$ cat src/rtl/act_write_back.sv
// Activation write-back buffer: MAC results land here, the MAC stage reads
// them back, and an FSM can bulk-clear the array or stream it out.
module act_write_back #(
  parameter int DATA_WIDTH = 16,
  parameter int ACT_NUM    = 16,
  parameter int ADDR_WIDTH = 4
) (
  input  logic                  clk,
  input  logic                  rst_n,
  input  logic                  comp_en_wb,
  input  logic [ADDR_WIDTH-1:0] out_act_addr_wb,
  input  logic [DATA_WIDTH-1:0] mac_result_wb,
  input  logic                  rd_en,
  input  logic [ADDR_WIDTH-1:0] rd_addr,
  output logic [DATA_WIDTH-1:0] rd_value,
  input  logic                  clr_start,
  input  logic                  drain_start,
  output logic                  out_valid,
  input  logic                  out_ready,
  output logic [ADDR_WIDTH-1:0] out_addr,
  output logic [DATA_WIDTH-1:0] out_data,
  output logic                  busy,
  output logic                  wb_err
);

  typedef enum logic [1:0] {IDLE, CLEAR, DRAIN} state_e;

  localparam logic [ADDR_WIDTH-1:0] LAST    = ADDR_WIDTH'(ACT_NUM - 1);
  localparam logic [ADDR_WIDTH:0]   NUM_EXT = (ADDR_WIDTH + 1)'(ACT_NUM);

  state_e                  state_q, state_d;
  logic [ADDR_WIDTH-1:0]   cnt_q, cnt_d;
  logic [DATA_WIDTH-1:0]   arr_q [ACT_NUM];
  logic [DATA_WIDTH-1:0]   arr_d [ACT_NUM];
  logic [DATA_WIDTH-1:0]   rd_value_q, rd_value_d;
  logic                    wb_err_q, wb_err_d;

  logic wb_in_range, rd_in_range, wb_acc;

  assign wb_in_range = {1'b0, out_act_addr_wb} < NUM_EXT;
  assign rd_in_range = {1'b0, rd_addr} < NUM_EXT;
  assign wb_acc      = (state_q == IDLE) && comp_en_wb && wb_in_range;

  always_comb begin
    state_d  = state_q;
    cnt_d    = cnt_q;
    arr_d    = arr_q;
    wb_err_d = wb_err_q | (comp_en_wb && (state_q != IDLE));
    case (state_q)
      IDLE: begin
        if (wb_acc) arr_d[out_act_addr_wb] = mac_result_wb;
        // Clear has priority; a coincident drain request is simply lost.
        if (clr_start) begin
          state_d = CLEAR;
          cnt_d   = '0;
        end else if (drain_start) begin
          state_d = DRAIN;
          cnt_d   = '0;
        end
      end
      CLEAR: begin
        arr_d[cnt_q] = '0;
        if (cnt_q == LAST) begin
          state_d = IDLE;
          cnt_d   = '0;
        end else begin
          cnt_d = cnt_q + 1'b1;
        end
      end
      DRAIN: begin
        if (out_ready) begin
          if (cnt_q == LAST) begin
            state_d = IDLE;
            cnt_d   = '0;
          end else begin
            cnt_d = cnt_q + 1'b1;
          end
        end
      end
      default: begin
        state_d = IDLE;
        cnt_d   = '0;
      end
    endcase
    // Reading the next-state array gives write forwarding and clear-zeroing for free.
    rd_value_d = (rd_en && rd_in_range) ? arr_d[rd_addr] : '0;
  end

  always_ff @(posedge clk or negedge rst_n) begin
    if (!rst_n) begin
      state_q    <= IDLE;
      cnt_q      <= '0;
      rd_value_q <= '0;
      wb_err_q   <= 1'b0;
      for (int i = 0; i < ACT_NUM; i++) arr_q[i] <= '0;
    end else begin
      state_q    <= state_d;
      cnt_q      <= cnt_d;
      rd_value_q <= rd_value_d;
      wb_err_q   <= wb_err_d;
      arr_q      <= arr_d;
    end
  end

  assign rd_value  = rd_value_q;
  assign wb_err    = wb_err_q;
  assign busy      = (state_q != IDLE);
  assign out_valid = (state_q == DRAIN);
  assign out_addr  = out_valid ? cnt_q : '0;
  assign out_data  = out_valid ? arr_q[cnt_q] : '0;

endmodule

$ cat config.mk
export PLATFORM = ihp-sg13g2
export DESIGN_NAME = act_write_back
export DESIGN_NICKNAME = d
export VERILOG_FILES = /design/src/rtl/act_write_back.sv
export SDC_FILE = /design/constraint.sdc
export NUM_CORES = 1
export LEC_CHECK = 0
export CORE_AREA = 20 20 255 281
export CTS_BUF_LIST = sg13g2_buf_8
export CTS_CLUSTER_SIZE = 5
export DETAILED_ROUTE_END_ITERATION = 7
export DIE_AREA = 0 0 275 301
export DONT_BUFFER_PORTS = 1
export PLACE_DENSITY = 0.71
export SYNTH_ARGS = -nofsm -noshare
export SYNTH_HDL_FRONTEND = slang
export SYNTH_SLANG_ARGS = --single-unit
$ cat constraint.sdc
create_clock -name clk -period 1.7 [get_ports clk]
set_input_delay 0.34 -clock clk [delete_from_list [all_inputs] [get_ports clk]]
set_output_delay 0.34 -clock clk [all_outputs]
set_load 0.03 [all_outputs]
$ cat ihp-sg13g2_excerpts/config.mk
# Some lines of ihp-sg13g2/config.mk
# The design's config.mk overrides what is set with ?=.
export DONT_USE_CELLS += \
sg13g2_lgcp_1 \
sg13g2_sighold \
sg13g2_slgcp_1 \
sg13g2_dfrbp_2
export MIN_ROUTING_LAYER    ?= Metal2
export MAX_ROUTING_LAYER    ?= Metal5
$ cat ihp-sg13g2_excerpts/tech.lef
# Some lines of ihp-sg13g2/lef/sg13g2_tech.lef
LAYER Metal2
  TYPE ROUTING ;
  DIRECTION VERTICAL ;
  PITCH 0.48 ;
  WIDTH 0.20 ;
END Metal2
LAYER Metal3
  TYPE ROUTING ;
  DIRECTION HORIZONTAL ;
  PITCH 0.42 ;
  WIDTH 0.20 ;
END Metal3
LAYER Metal4
  TYPE ROUTING ;
  DIRECTION VERTICAL ;
  PITCH 0.48 ;
  WIDTH 0.20 ;
END Metal4
LAYER Metal5
  TYPE ROUTING ;
  DIRECTION HORIZONTAL ;
  PITCH 0.42 ;
  WIDTH 0.20 ;
END Metal5
# Some lines of ihp-sg13g2/lef/sg13g2_stdcell.lef
SITE CoreSite
  CLASS CORE ;
  SIZE 0.48 BY 3.78 ;
END CoreSite
$ cat ihp-sg13g2_excerpts/setRC.tcl
# Some lines of ihp-sg13g2/setRC.tcl
# kohm/um and pF/um, for estimates until the routed wires are extracted.
set_layer_rc -layer Metal2 -resistance 2.53519E-03 -capacitance 1.69121E-04
set_layer_rc -layer Metal3 -resistance 1.54329E-03 -capacitance 1.82832E-04
set_layer_rc -layer Metal4 -resistance 6.31424E-04 -capacitance 1.66454E-04
set_layer_rc -layer Metal5 -resistance 6.84051E-04 -capacitance 8.57431E-05
set_wire_rc -signal -resistance 2.07259E-03 -capacitance 1.73072E-04
set_wire_rc -clock -resistance 2.48603E-03 -capacitance 1.44812E-04
$ cat ihp-sg13g2_excerpts/cells.lib
/* An excerpt, not the whole library; the values are those that the flow read. It holds, for a
   selection of cell families, the type with the most total area after synthesis of run 1. It also
   covers part of the worst setup path after synthesis of run 1. Delay tables are given for some
   arcs of that path, cut to the rows and columns near its slews and loads. Of an arc's conditions,
   only those that set its delay on the path are kept. The other tables are samples, cut to their
   first index points. Everything else is left out. */
/* ihp-sg13g2/lib/sg13g2_stdcell_typ_1p20V_25C.lib */
library (sg13g2_stdcell_typ_1p20V_25C) {
  delay_model : table_lookup;
  capacitive_load_unit (1,pf);
  leakage_power_unit : "1pW";
  time_unit : "1ns";
  voltage_unit : "1V";
  nom_temperature : 25;
  nom_voltage : 1.2;
  operating_conditions (sg13g2_stdcell_typ_1p20V_25C) {
    process : 1;
    temperature : 25;
    voltage : 1.2;
  }
  power_lut_template (POWER_7x7ds1) {
    variable_1 : input_transition_time;
    variable_2 : total_output_net_capacitance;
  }
  lu_table_template (TIMING_DELAY_7x7ds1) {
    variable_1 : input_net_transition;
    variable_2 : total_output_net_capacitance;
  }
  power_lut_template (passive_POWER_7x1ds1) {
    variable_1 : input_transition_time;
  }
  cell (sg13g2_a221oi_1) {
    area : 14.5152;
    cell_leakage_power : 157.856;
    pin (Y) {
      direction : "output";
      function : "!((A1*A2)+(B1*B2)+C1)";
    }
    pin (A1) {
      direction : "input";
      capacitance : 0.00296655;
    }
    pin (A2) {
      direction : "input";
      capacitance : 0.00300247;
    }
    pin (B1) {
      direction : "input";
      capacitance : 0.00292453;
    }
    pin (B2) {
      direction : "input";
      capacitance : 0.00302059;
    }
    pin (C1) {
      direction : "input";
      capacitance : 0.0028559;
    }
  }
  cell (sg13g2_and2_1) {
    area : 9.072;
    pin (X) {
      direction : "output";
      function : "(A*B)";
      timing () {
        related_pin : "B";
        timing_sense : positive_unate;
        timing_type : combinational;
        cell_fall (TIMING_DELAY_7x7ds1) {
          index_1 ("0.0186, 0.0966, 0.174");
          index_2 ("0.0234, 0.039");
          values ( \
            "0.117965, 0.153018", \
            "0.155017, 0.190214", \
            "0.179861, 0.215178" \
          );
        }
      }
    }
    pin (A) {
      direction : "input";
      capacitance : 0.00254256;
    }
    pin (B) {
      direction : "input";
      capacitance : 0.00253612;
    }
  }
  cell (sg13g2_buf_2) {
    area : 9.072;
    pin (X) {
      direction : "output";
      function : "A";
      timing () {
        related_pin : "A";
        timing_sense : positive_unate;
        timing_type : combinational;
        cell_rise (TIMING_DELAY_7x7ds1) {
          index_1 ("0.0186, 0.0966, 0.174");
          index_2 ("0.001, 0.0468, 0.078, 0.1296, 0.216");
          values ( \
            "0.0560683, 0.126202, 0.169967, 0.241918, 0.362315", \
            "0.0935084, 0.164723, 0.20844, 0.280341, 0.400506", \
            "0.117733, 0.190429, 0.234213, 0.306203, 0.42641" \
          );
        }
      }
    }
    pin (A) {
      direction : "input";
      capacitance : 0.00261926;
    }
  }
  cell (sg13g2_dfrbpq_1) {
    area : 48.9888;
    cell_leakage_power : 510.516;
    pin (Q) {
      direction : "output";
      function : "IQ";
      timing () {
        related_pin : "CLK";
        timing_sense : non_unate;
        timing_type : rising_edge;
        cell_rise (TIMING_DELAY_7x7ds1) {
          index_1 ("0.0186, 0.0966, 0.174");
          index_2 ("0.001, 0.0234, 0.039");
          values ( \
            "0.156312, 0.221556, 0.264872", \
            "0.193883, 0.259702, 0.303134", \
            "0.219552, 0.28525, 0.328671" \
          );
        }
      }
    }
    pin (CLK) {
      direction : "input";
      capacitance : 0.00276968;
      internal_power () {
        rise_power (passive_POWER_7x1ds1) {
          index_1 ("0.0186, 0.0966, 0.174");
          values ( \
            "0.0110468, 0.0106605, 0.0106869" \
          );
        }
      }
    }
    pin (D) {
      direction : "input";
      capacitance : 0.00141962;
    }
    pin (RESET_B) {
      direction : "input";
      capacitance : 0.00508666;
    }
    ff (IQ,IQN) {
      clear : "RESET_B'";
      clocked_on : "CLK";
      next_state : "D";
    }
  }
  cell (sg13g2_mux4_1) {
    area : 38.1024;
    cell_leakage_power : 464.975;
    pin (X) {
      direction : "output";
      function : "(A0*(!S0*!S1))+(A1*(S0*!S1))+(A2*(!S0*S1))+(A3*(S0*S1))";
      timing () {
        related_pin : "A1";
        timing_sense : positive_unate;
        timing_type : combinational;
        cell_fall (TIMING_DELAY_7x7ds1) {
          index_1 ("0.0186, 0.0966, 0.174");
          index_2 ("0.001, 0.0234, 0.039");
          values ( \
            "0.161784, 0.241322, 0.280499", \
            "0.192336, 0.271941, 0.311543", \
            "0.216692, 0.296882, 0.336367" \
          );
        }
      }
      timing () {
        related_pin : "S0";
        timing_sense : negative_unate;
        timing_type : combinational;
        when : "(A2 * !A3 * S1)";
        cell_fall (TIMING_DELAY_7x7ds1) {
          index_1 ("0.174, 0.3294");
          index_2 ("0.001, 0.0234");
          values ( \
            "0.259685, 0.3404", \
            "0.296848, 0.377372" \
          );
        }
      }
      internal_power () {
        related_pin : "S1";
        rise_power (POWER_7x7ds1) {
          index_1 ("0.0186, 0.0966, 0.174");
          index_2 ("0.001, 0.0234, 0.039");
          values ( \
            "0.00743647, 0.00773567, 0.00778137", \
            "0.00772987, 0.00809227, 0.00811607", \
            "0.00800182, 0.00827592, 0.00834792" \
          );
        }
      }
    }
    pin (A0) {
      direction : "input";
      capacitance : 0.0027824;
    }
    pin (A1) {
      direction : "input";
      capacitance : 0.00275974;
    }
    pin (A2) {
      direction : "input";
      capacitance : 0.00278105;
    }
    pin (A3) {
      direction : "input";
      capacitance : 0.00284281;
    }
    pin (S0) {
      direction : "input";
      capacitance : 0.00824878;
    }
    pin (S1) {
      direction : "input";
      capacitance : 0.00501805;
    }
  }
  cell (sg13g2_nand2_1) {
    area : 7.2576;
    cell_leakage_power : 81.2456;
    pin (Y) {
      direction : "output";
      function : "!(A*B)";
    }
    pin (A) {
      direction : "input";
      capacitance : 0.00288593;
    }
    pin (B) {
      direction : "input";
      capacitance : 0.00297812;
    }
  }
  cell (sg13g2_o21ai_1) {
    area : 9.072;
    cell_leakage_power : 126.64;
    pin (Y) {
      direction : "output";
      function : "!((A1+A2)*B1)";
    }
    pin (A1) {
      direction : "input";
      capacitance : 0.00337155;
    }
    pin (A2) {
      direction : "input";
      capacitance : 0.0033406;
    }
    pin (B1) {
      direction : "input";
      capacitance : 0.00320963;
    }
  }
}
After elaboration in Yosys (flattened, before gate mapping):

Index checks and enable logic that the tools add are counted.

* add/subtract/negate cells: 1
* eq/ne operators: 5
* $lt $le $gt $ge: 5
* bitwise operators: 6
* mux-type cells: 26
* reduce and logical (&&, ||, !) cells: 7

Operators by type and width (count)
* case mux 256 bit (2 select lines): 1
* bitwise AND 256 bit: 1
* bitwise mux 256 bit: 1
* 2-to-1 mux 256 bit: 1
* inverter 256 bit: 1
* binary-select mux 16 bit (select 4 bit): 2
* demux 16 bit (select 4 bit): 2
* 2-to-1 mux 16 bit: 8
* 2-to-1 mux 4 bit: 5
* >= comparator 5 bit, second input constant: 3
* inverter 4 -> 5 bit: 3
* case mux 4 bit (3 select lines): 1
* < comparator 5 x 1 -> 1 bit, second input constant: 2
* 2-to-1 mux 2 bit: 4
* case mux 2 bit (3 select lines): 1
* adder 4 x 1 -> 4 bit, second input constant: 1
* == test 4 bit, second input constant: 1
* logical AND 1 bit: 4
* inequality test 3 bit, second input constant: 1
* == test 2 x 1 -> 1 bit, second input constant: 1
* == test 2 bit, second input constant: 1
* zero test 2 bit: 1
* inequality test 2 x 1 -> 1 bit, second input constant: 1
* AND reduction 2 bit: 1
* other kinds (2): 2

* register bits after elaboration: 279
* input bits: 31
* output and inout port bits: 39
* logic and storage cells: 70

Longest topological paths before layout:

Gate-level depths: netlist of run 1.

* word-level depth: 12
* mapped depth: 14
* gate-level depth less buffers: 8

Least setup slack after synthesis of run 1:

Ideal clock, no wire load.

* path type: flip-flop to output port
* start point: reg cnt_q[0]
* end point: out out_data[1]
* cell stages (with the launch flop): 8
* data required time: 1.360 ns
* data arrival time: 1.387 ns
* path slack: -0.027 ns
* buffers on the path: 4
* cell sequence: dfrbpq_1 -> buf_2 -> buf_2 -> buf_2 -> buf_2 -> mux4_1 -> mux4_1 -> and2_1

* cells in the longest elaborated chain, start to end: 5

Ends and longest elaborated chain
* start: declaration: line 32 `logic [ADDR_WIDTH-1:0] cnt_q, cnt_d;`
* start signal: assignment: line 98 `cnt_q <= cnt_d;`
* inverter 4 -> 5 bit (not written as such): line 110 `assign out_data = out_valid ? arr_q[cnt_q] : '0;`
* binary-select mux 16 bit (select 4 bit): line 110
* 2-to-1 mux 16 bit (not written as such) (2 in a row): line 110
* 2-to-1 mux 16 bit: line 110
* end: declaration: line 21 `output logic [DATA_WIDTH-1:0] out_data,`

Every way passes these cells. The select of a mux whose other input is x is not followed.

Worst setup path after layout of run 1:

* start point: reg cnt_q[0]
* end point: out out_data[4]

Same word-level chain as after synthesis.

The excerpt's cells in the synthesized netlist of run 1:

Instances and area
* dfrbpq_1: count 279, total area 13667.9 µm²
* mux4_1: count 84, total area 3200.6 µm²
* a221oi_1: count 138, total area 2003.1 µm²
* o21ai_1: count 138, total area 1251.9 µm²
* nand2_1: count 170, total area 1233.8 µm²
* buf_2: count 60, total area 544.3 µm²
* and2_1: count 57, total area 517.1 µm²
* types not in the excerpt (27): count 778, total area 7518.3 µm²
* total: count 1704, total area 29937.0 µm²

Slew, load and delay along the worst setup path after synthesis of run 1:

Ideal clock, no wire load.

* path type: flip-flop to output port
* launch clock arrival: 0.0000 ns

Arcs
* dfrbpq_1: timing arc CLK->Q, edges rise->rise, slew at the input 0.0000 ns, fanout 1, output load 0.0027 pF, cell delay 0.1522 ns
* buf_2: timing arc A->X, edges rise->rise, slew at the input 0.0235 ns, fanout 5, output load 0.0148 pF, cell delay 0.0796 ns
* buf_2: timing arc A->X, edges rise->rise, slew at the input 0.0420 ns, fanout 10, output load 0.0282 pF, cell delay 0.1091 ns
* buf_2: timing arc A->X, edges rise->rise, slew at the input 0.0683 ns, fanout 10, output load 0.0768 pF, cell delay 0.1928 ns
* buf_2: timing arc A->X, edges rise->rise, slew at the input 0.1648 ns, fanout 10, output load 0.0983 pF, cell delay 0.2595 ns
* mux4_1: timing arc S0->X, edges rise->fall, slew at the input 0.2086 ns, fanout 1, output load 0.0027 pF, cell delay 0.2742 ns
* mux4_1: timing arc A1->X, edges fall->fall, slew at the input 0.0404 ns, fanout 1, output load 0.0025 pF, cell delay 0.1756 ns
* and2_1: timing arc B->X, edges fall->fall, slew at the input 0.0430 ns, fanout 1, output load 0.0300 pF, cell delay 0.1444 ns

* data arrival time: 1.3874 ns
* data required time: 1.3600 ns
* path slack: -0.0274 ns

==> run metrics, run 1 <==
final setup vio count 22; Worst setup SP type flip-flop; crit end category primary output; Final nets about 2.0k; largest family of logic cells by synthesized area compound AO/OA/AOI/OAI gates; number of buffers added on ports 0; final cycle utilization of the critical path 106.9%; design area 34360 µm²; Stages on worst setup path 6; Worst Reg2Reg Path Length in Cells 13; Clk Latency, worst-skew pair 0.32 ns; status finished, violations left; DR pass1 iterations 5; P per Cell Area 662.4 nW/µm²; Leak Pwr between 1500 and 2000 nW; core area 60330 µm²; CP required between 1 and 1.5 ns; P_sw 5.714 mW; Routed wire per std cell 46.38 µm; pins over their fanout limit 0; Post-Synthesis Cell Area 29940 µm²; DR vias 16.39k; total CTS buffers 65; DR vias/cell 8.338; layout cell share with drive strength beyond 1 15.16%; area delta synth->final 14.74%; Final HPWL DP 67.70 mm; initial core utilization 49.63%; worst path cell trace buf_8 > buf_16 > buf_16 > mux4_1 > mux4_1 > and2_2; CTS tree built; Max Fclk 550.1 MHz; register area share after synthesis 45.66%; Hold Crit Depth 1; critical path class flip-flop to primary output; initial antenna violation count 0; clock net sink count 279; dpl ws -0.3570 ns; power share of the sequential group 45.6%; Max IR drop VDD around 9200 µV; Cell variety after synth 34; DIE AREA a little over 80000 µm²; synthesized-area fraction occupied by and/or/nand/nor cells 13.81%; I/O Pins 70; grt ovf 0; Max stage delay cell, worst path mux4_1; max cap viols 0; RePlAce Congestion 0.5771; XOR/XNOR share of the synthesized area 0.09697%; initial drt markers between 1.5k and 2k; placed inst area 31370 µm²; Die H 301 µm; Worst-Margin Slew 0.6049 ns; average size of a mapped cell roughly 18 µm²; delay-heaviest family, CP multiplexers; syn nets roughly 1.7k; Final Core Density approximately 57%; Max stage delay on crit path 0.26 ns; cell row count 68; Rel. slew slack 75.87%; Clock Pin Slew Worst Setup and Hold Paths 0.03 ns; Pint 17.04 mW; failing checks negative setup slack; Sw Ratio approximately a quarter; first-pass GRT wire length 128.9 mm; clk buf depth 3; Combinational Power Share 33.6%; GRT Overall Usage 13.95%; die width 275 µm; TAP cells 0; CP Buf/Inv Count 3; hold bufs inserted after CTS 0; DRC Markers 0; CP Data Arrival Time around 1.5 ns; synth top area cells dfrbpq_1, mux4_1, a221oi_1; pin count of the biggest net entering global routing 280; Yosys reg bits 279; Clock Tree Root buf_8; Final Hold Fails 0; final worst slack -0.1177 ns; Final TNS setup -1.167 ns; RSZ-0062 raised after global routing yes; Hold Crit Class primary input to flip-flop; final antenna-violating net count 0; n_diodes 0; multiplexer share of the synthesized area 10.75%; cells after synthesis 1704; Tmin final 1.818 ns; top cell type's share of synthesized area between 40% and 50%; vias in the first global route 15.51k; CTS HTree Levels 3; CP Max Fanout 6; Clk pwr share 20.8%; Max Slew Vio Count 0; final clock skew 0.01813 ns; WHS 0.1255 ns; Compound-Gate Fraction of Synth Area between 10% and 20%; Total Wirelength a little over 90 mm; YS warnings 1; area leader, netlist dfrbpq_1
==> cell usage in the layout (no fill, tap or decap), drive strengths merged, types with 23 or more instances in the layout <==
| cell type | n |
|---|---|
| a21o | 23 |
| a221oi | 138 |
| inv | 144 |
| nand3 | 61 |
| a21oi | 46 |
| a22oi | 159 |
| buf | 495 |
| dfrbpq | 279 |
| nand4 | 26 |
| nor4 | 24 |
| o21ai | 138 |
| nor2 | 39 |
| nand2 | 170 |
| mux4 | 84 |
| and2 | 57 |
==> power by group through the flow <==
stage               registers (mW)  logic, mW  clock network (mW)
finish                        10.4       7.64                4.73
floorplan                     10.2       4.79                   0
global route                  10.4       7.87                4.91
detailed placement            10.4       6.30                   0
global placement              10.4       6.21                   0
CTS                           10.4       6.76                4.66
==> what timing repair did <==
action | 4_1_cts | 5_1_grt
cloned | 0 | 0
setup buffers | 17 | 33
endpoints found under the setup margin | 32 | 36
gates resized for setup | 55 | 106
pin swaps | 3 | 69
==> through the flow <==
stage               power, mW  instances
floorplan               15.01       1704
global placement        16.62       1854
detailed placement      16.74       1855
CTS                     21.78       1938
global route            23.23       1966
finish                  22.76       1966
==> sequential cells by signal (all words and copies together) (netlist names) <==
register / cells
arr_q: 256
rd_value: 16
cnt_q: 4
state_q: 2
wb_err: 1
==> cells by family after synthesis <==
kind of cell / after synthesis
AOI/OAI and AO/OA: 504
xor gates and xnor gates: 2
buffers and inverters: 377
DFF: 279
muxes: 85
and+or+nand+nor: 457
==> worst paths after layout <==
| kind | from | endpoint | slack, ns |
|---|---|---|---|
| max in group asynchronous | rst_n | arr_q[81]$_DFF_PN0_ | 1.07 |
| worst max-delay path | cnt_q[0]$_DFFE_PN0P_ | out_data[4] | -0.12 |
| worst min-delay path | rd_en | rd_value[3]$_DFF_PN0_ | 0.13 |
| worst max register to register | cnt_q[0]$_DFFE_PN0P_ | rd_value[11]$_DFF_PN0_ | -0.07 |
| worst min register to register | arr_q[232]$_DFF_PN0_ | arr_q[232]$_DFF_PN0_ | 0.30 |
| min in group asynchronous | rst_n | arr_q[165]$_DFF_PN0_ | 0.18 |
==> per-layer routing <==
layer / GRT usage [%] / up-vias / wire, µm
Metal4: 2.280 / 91 / 11660
Metal3: 22.40 / 1380 / 40760
Metal5: 0.1234 / - / 813
Metal1: - / 7124 / -
Metal2: 32.31 / 7798 / 37940
==> cell type report <==
| cell class | instances | area [µm²] |
|---|---|---|
| clock buffers | 65 | 1533 |
| clock inverters | 1 | 5.443 |
| fillers | 3106 | 25980 |
| inverters | 143 | 807.4 |
| multi-input cells | 1048 | 13250 |
| flip-flops and latches | 279 | 13680 |
| repair buffers | 430 | 5086 |
==> cells in the mapped netlist <==
library cell and number:
o21ai_1 138, inv_1 142, and2_1 57, nand3_1 61
nor3_1 13, mux2_1 1, a21oi_1 46, or4_1 15
nor2b_1 9, nor4_1 19, buf_8 7, xor2_1 2
dfrbpq_1 279, and4_1 3, buf_4 49, a21o_1 23
buf_16 3, nand4_1 26, nand2b_1 9, nor2_1 38
inv_16 1, buf_2 60, and3_1 5, buf_1 115
or3_1 17, nand2_1 170, a22oi_1 159, a221oi_1 138
or2_1 1, nor2_2 1, mux4_1 84, nor3_2 3
nand3b_1 5, nor4_2 5
Note: power is estimated with default switching activity, not from simulation.
==> run 2: changes to the inputs <==
--- a/config.mk
+++ b/config.mk
@@ -12,6 +12,7 @@
 export DIE_AREA = 0 0 275 301
 export DONT_BUFFER_PORTS = 1
 export PLACE_DENSITY = 0.71
+export SKIP_CTS_REPAIR_TIMING = 1
 export SYNTH_ARGS = -nofsm -noshare
 export SYNTH_HDL_FRONTEND = slang
 export SYNTH_SLANG_ARGS = --single-unit
==> run metrics, run 2 (synthesis gave the netlist of run 1 again) <==
status finished, violations left; failing checks negative setup slack; final worst slack -0.1172 ns (+0.0004830 ns); final cycle utilization of the critical path 106.9% (about the same); Non-Filler Instances 1979 (+0.66%); CP Max Fanout 8 (+2); area occupied by multi-input gates 13310 µm² (+0.48%); pins over their fanout limit 0 (unchanged); Final Hold Fails 0 (unchanged); Max IR drop VDD 15350 µV (+67%); P per Cell Area 655.3 nW/µm² (-1.1%); max layer used Metal5; Tmin final 1.817 ns (-0.0004830 ns); critical path class flip-flop to primary output; die width 275 µm (unchanged); Total Wirelength 91.48 mm (+0.32%); worst hold start rd_en; Hold Crit Class primary input to flip-flop; Clock Pin Slew Worst Setup and Hold Paths 0.03 ns (about the same); worst setup path startpoint cnt_q[0]$_DFFE_PN0P_; DR vias/cell 8.337 (about the same); CP required 1.36 ns (about the same); reg2reg setup slack -0.07 ns (about the same); RePlAce Congestion 0.5771 (unchanged); Sequential Area 13680 µm² (about the same); RSZ-0062 raised after global routing yes; max cap viols 0 (unchanged); Top reg by flops arr_q; Worst setup SP type flip-flop; WHS Endpoint rd_value[1]$_DFF_PN0_; CTS tree built; Routed wire per std cell 46.23 µm (-0.34%); DRC Markers 0 (unchanged); Routed Metal4 length 12.23 mm (+4.9%); routed wl Metal3 40.61 mm (-0.37%); crit end category primary output; final antenna-violating net count 0 (unchanged); TAP cells 0 (unchanged); clk buf depth 3 (unchanged); CTS HTree Levels 3 (unchanged); Final HPWL DP 67.70 mm (unchanged); Max Slew Vio Count 0 (unchanged); initial core utilization 49.63% (unchanged); GRT Overall Usage 13.85% (-0.092 points); number of buffers added on ports 0 (unchanged); final clock skew 0.01807 ns (-0.00006260 ns); Die H 301 µm (unchanged); vias in the first global route 15.44k (-0.44%); reg2reg end rd_value[15]$_DFF_PN0_; fillers 3099 (-0.23%); Final nets 2011 (+0.65%); Worst-Margin Slew 0.6639 ns (+0.05892 ns); max reg flops 256 (unchanged); commonest cells after routing, fill and taps aside dfrbpq_1, buf_1, nand2_1; DR vias 16.50k (+0.65%); DIE AREA 82780 µm² (unchanged); core area 60330 µm² (unchanged); total CTS buffers 65 (unchanged); final setup vio count 24 (+9.1%); Final Core Density 57.26% (+0.31 points); Rel. slew slack 73.52% (-2.4 points); cell row count 68 (unchanged); grt ovf 0 (unchanged); commonest non-fill, non-tap cell in the layout dfrbpq_1; initial antenna violation count 0 (unchanged); FF-to-FF Start state_q[0]$_DFFE_PN0P_; Leak Pwr 1853 nW (-0.63%); Max Fclk 550.3 MHz (about the same); clock net sink count 279 (unchanged); DR pass1 iterations 5 (unchanged); layout cell share with drive strength beyond 1 15.92% (+0.76 points); Clk Latency, worst-skew pair 0.31 ns (about the same); Worst Reg2Reg Path Length in Cells 10 (-3); first-pass GRT wire length 128.1 mm (-0.61%); initial drt markers 1874 (-3.2%); post-route Metal2 wirelength 37.68 mm (-0.70%); pin count of the biggest net entering global routing 280 (unchanged); n_diodes 0 (unchanged); Hold Crit Depth 1 (unchanged); Clock Tree Root buf_8; placed cells 1855 (unchanged); CP Data Arrival Time 1.48 ns (about the same); I/O Pins 70 (unchanged); area delta synth->final 15.37%
==> run 2: changes by cell type in the layout (fill, tap and decap cells not counted), moves of 4 or more <==
cell   delta
buf_8     +6
buf_2     -4
buf_4     +7
buf_1     +7
==> run 2: power breakdown <==
group | internal [mW] | total (mW) | switching [mW]
logic | 4.21 | 7.53 | 3.33
registers | 9.94 | 10.4 | 0.442
clock network | 2.80 | 4.73 | 1.93
==> run 2: critical path, stage by stage (launching register included) <==
cell and delay [ns]:
dfrbpq_2 0.22, buf_8 0.09, buf_16 0.08, buf_16 0.08
mux4_1 0.27, mux4_1 0.25, and2_2 0.16
==> run 2: worst max path at each step <==
stage | endpoint | cells past startpoint
6_report | out_data[4] | 6
5_1_grt | out_data[4] | 6
4_1_cts | out_data[4] | 6
3_5_place_dp | out_data[4] | 6
3_3_place_gp | rd_value[1]$_DFF_PN0_ | 9
2_1_floorplan | out_data[11] | 7
==> run 2: final cells by class <==
type	instances	share of cell area, %
clock buffers	65	4.438
flip-flops and latches	279	39.60
multi-input cells	1048	38.54
inverters	143	2.337
repair buffers	443	15.07
clock inverters	1	0.01576
==> run 2: stage by stage <==
step | setup WS [ns] | power [mW] | TNS [ns] | instance area [µm²] | hold slack, ns
2_1_floorplan | 0.01742 | 15.01 | 0 | 29950 | 0.2721
3_3_place_gp | -0.05344 | 16.62 | -0.5045 | 31360 | 0.2847
3_5_place_dp | -0.3570 | 16.74 | -4.452 | 31370 | 0.2905
4_1_cts | -0.7261 | 21.34 | -9.350 | 32910 | 0.1166
5_1_grt | -0.2027 | 23.11 | -3.205 | 34540 | 0.1023
6_report | -0.1172 | 22.64 | -1.037 | 34540 | 0.1301
==> run 2: layer usage <==
| layer | vias to the layer above | track usage [%] |
|---|---|---|
| Metal3 | 1411 | 22.29 |
| Metal5 | - | 0.1234 |
| Metal4 | 119 | 2.227 |
| Metal1 | 7152 | - |
| Metal2 | 7817 | 32.09 |
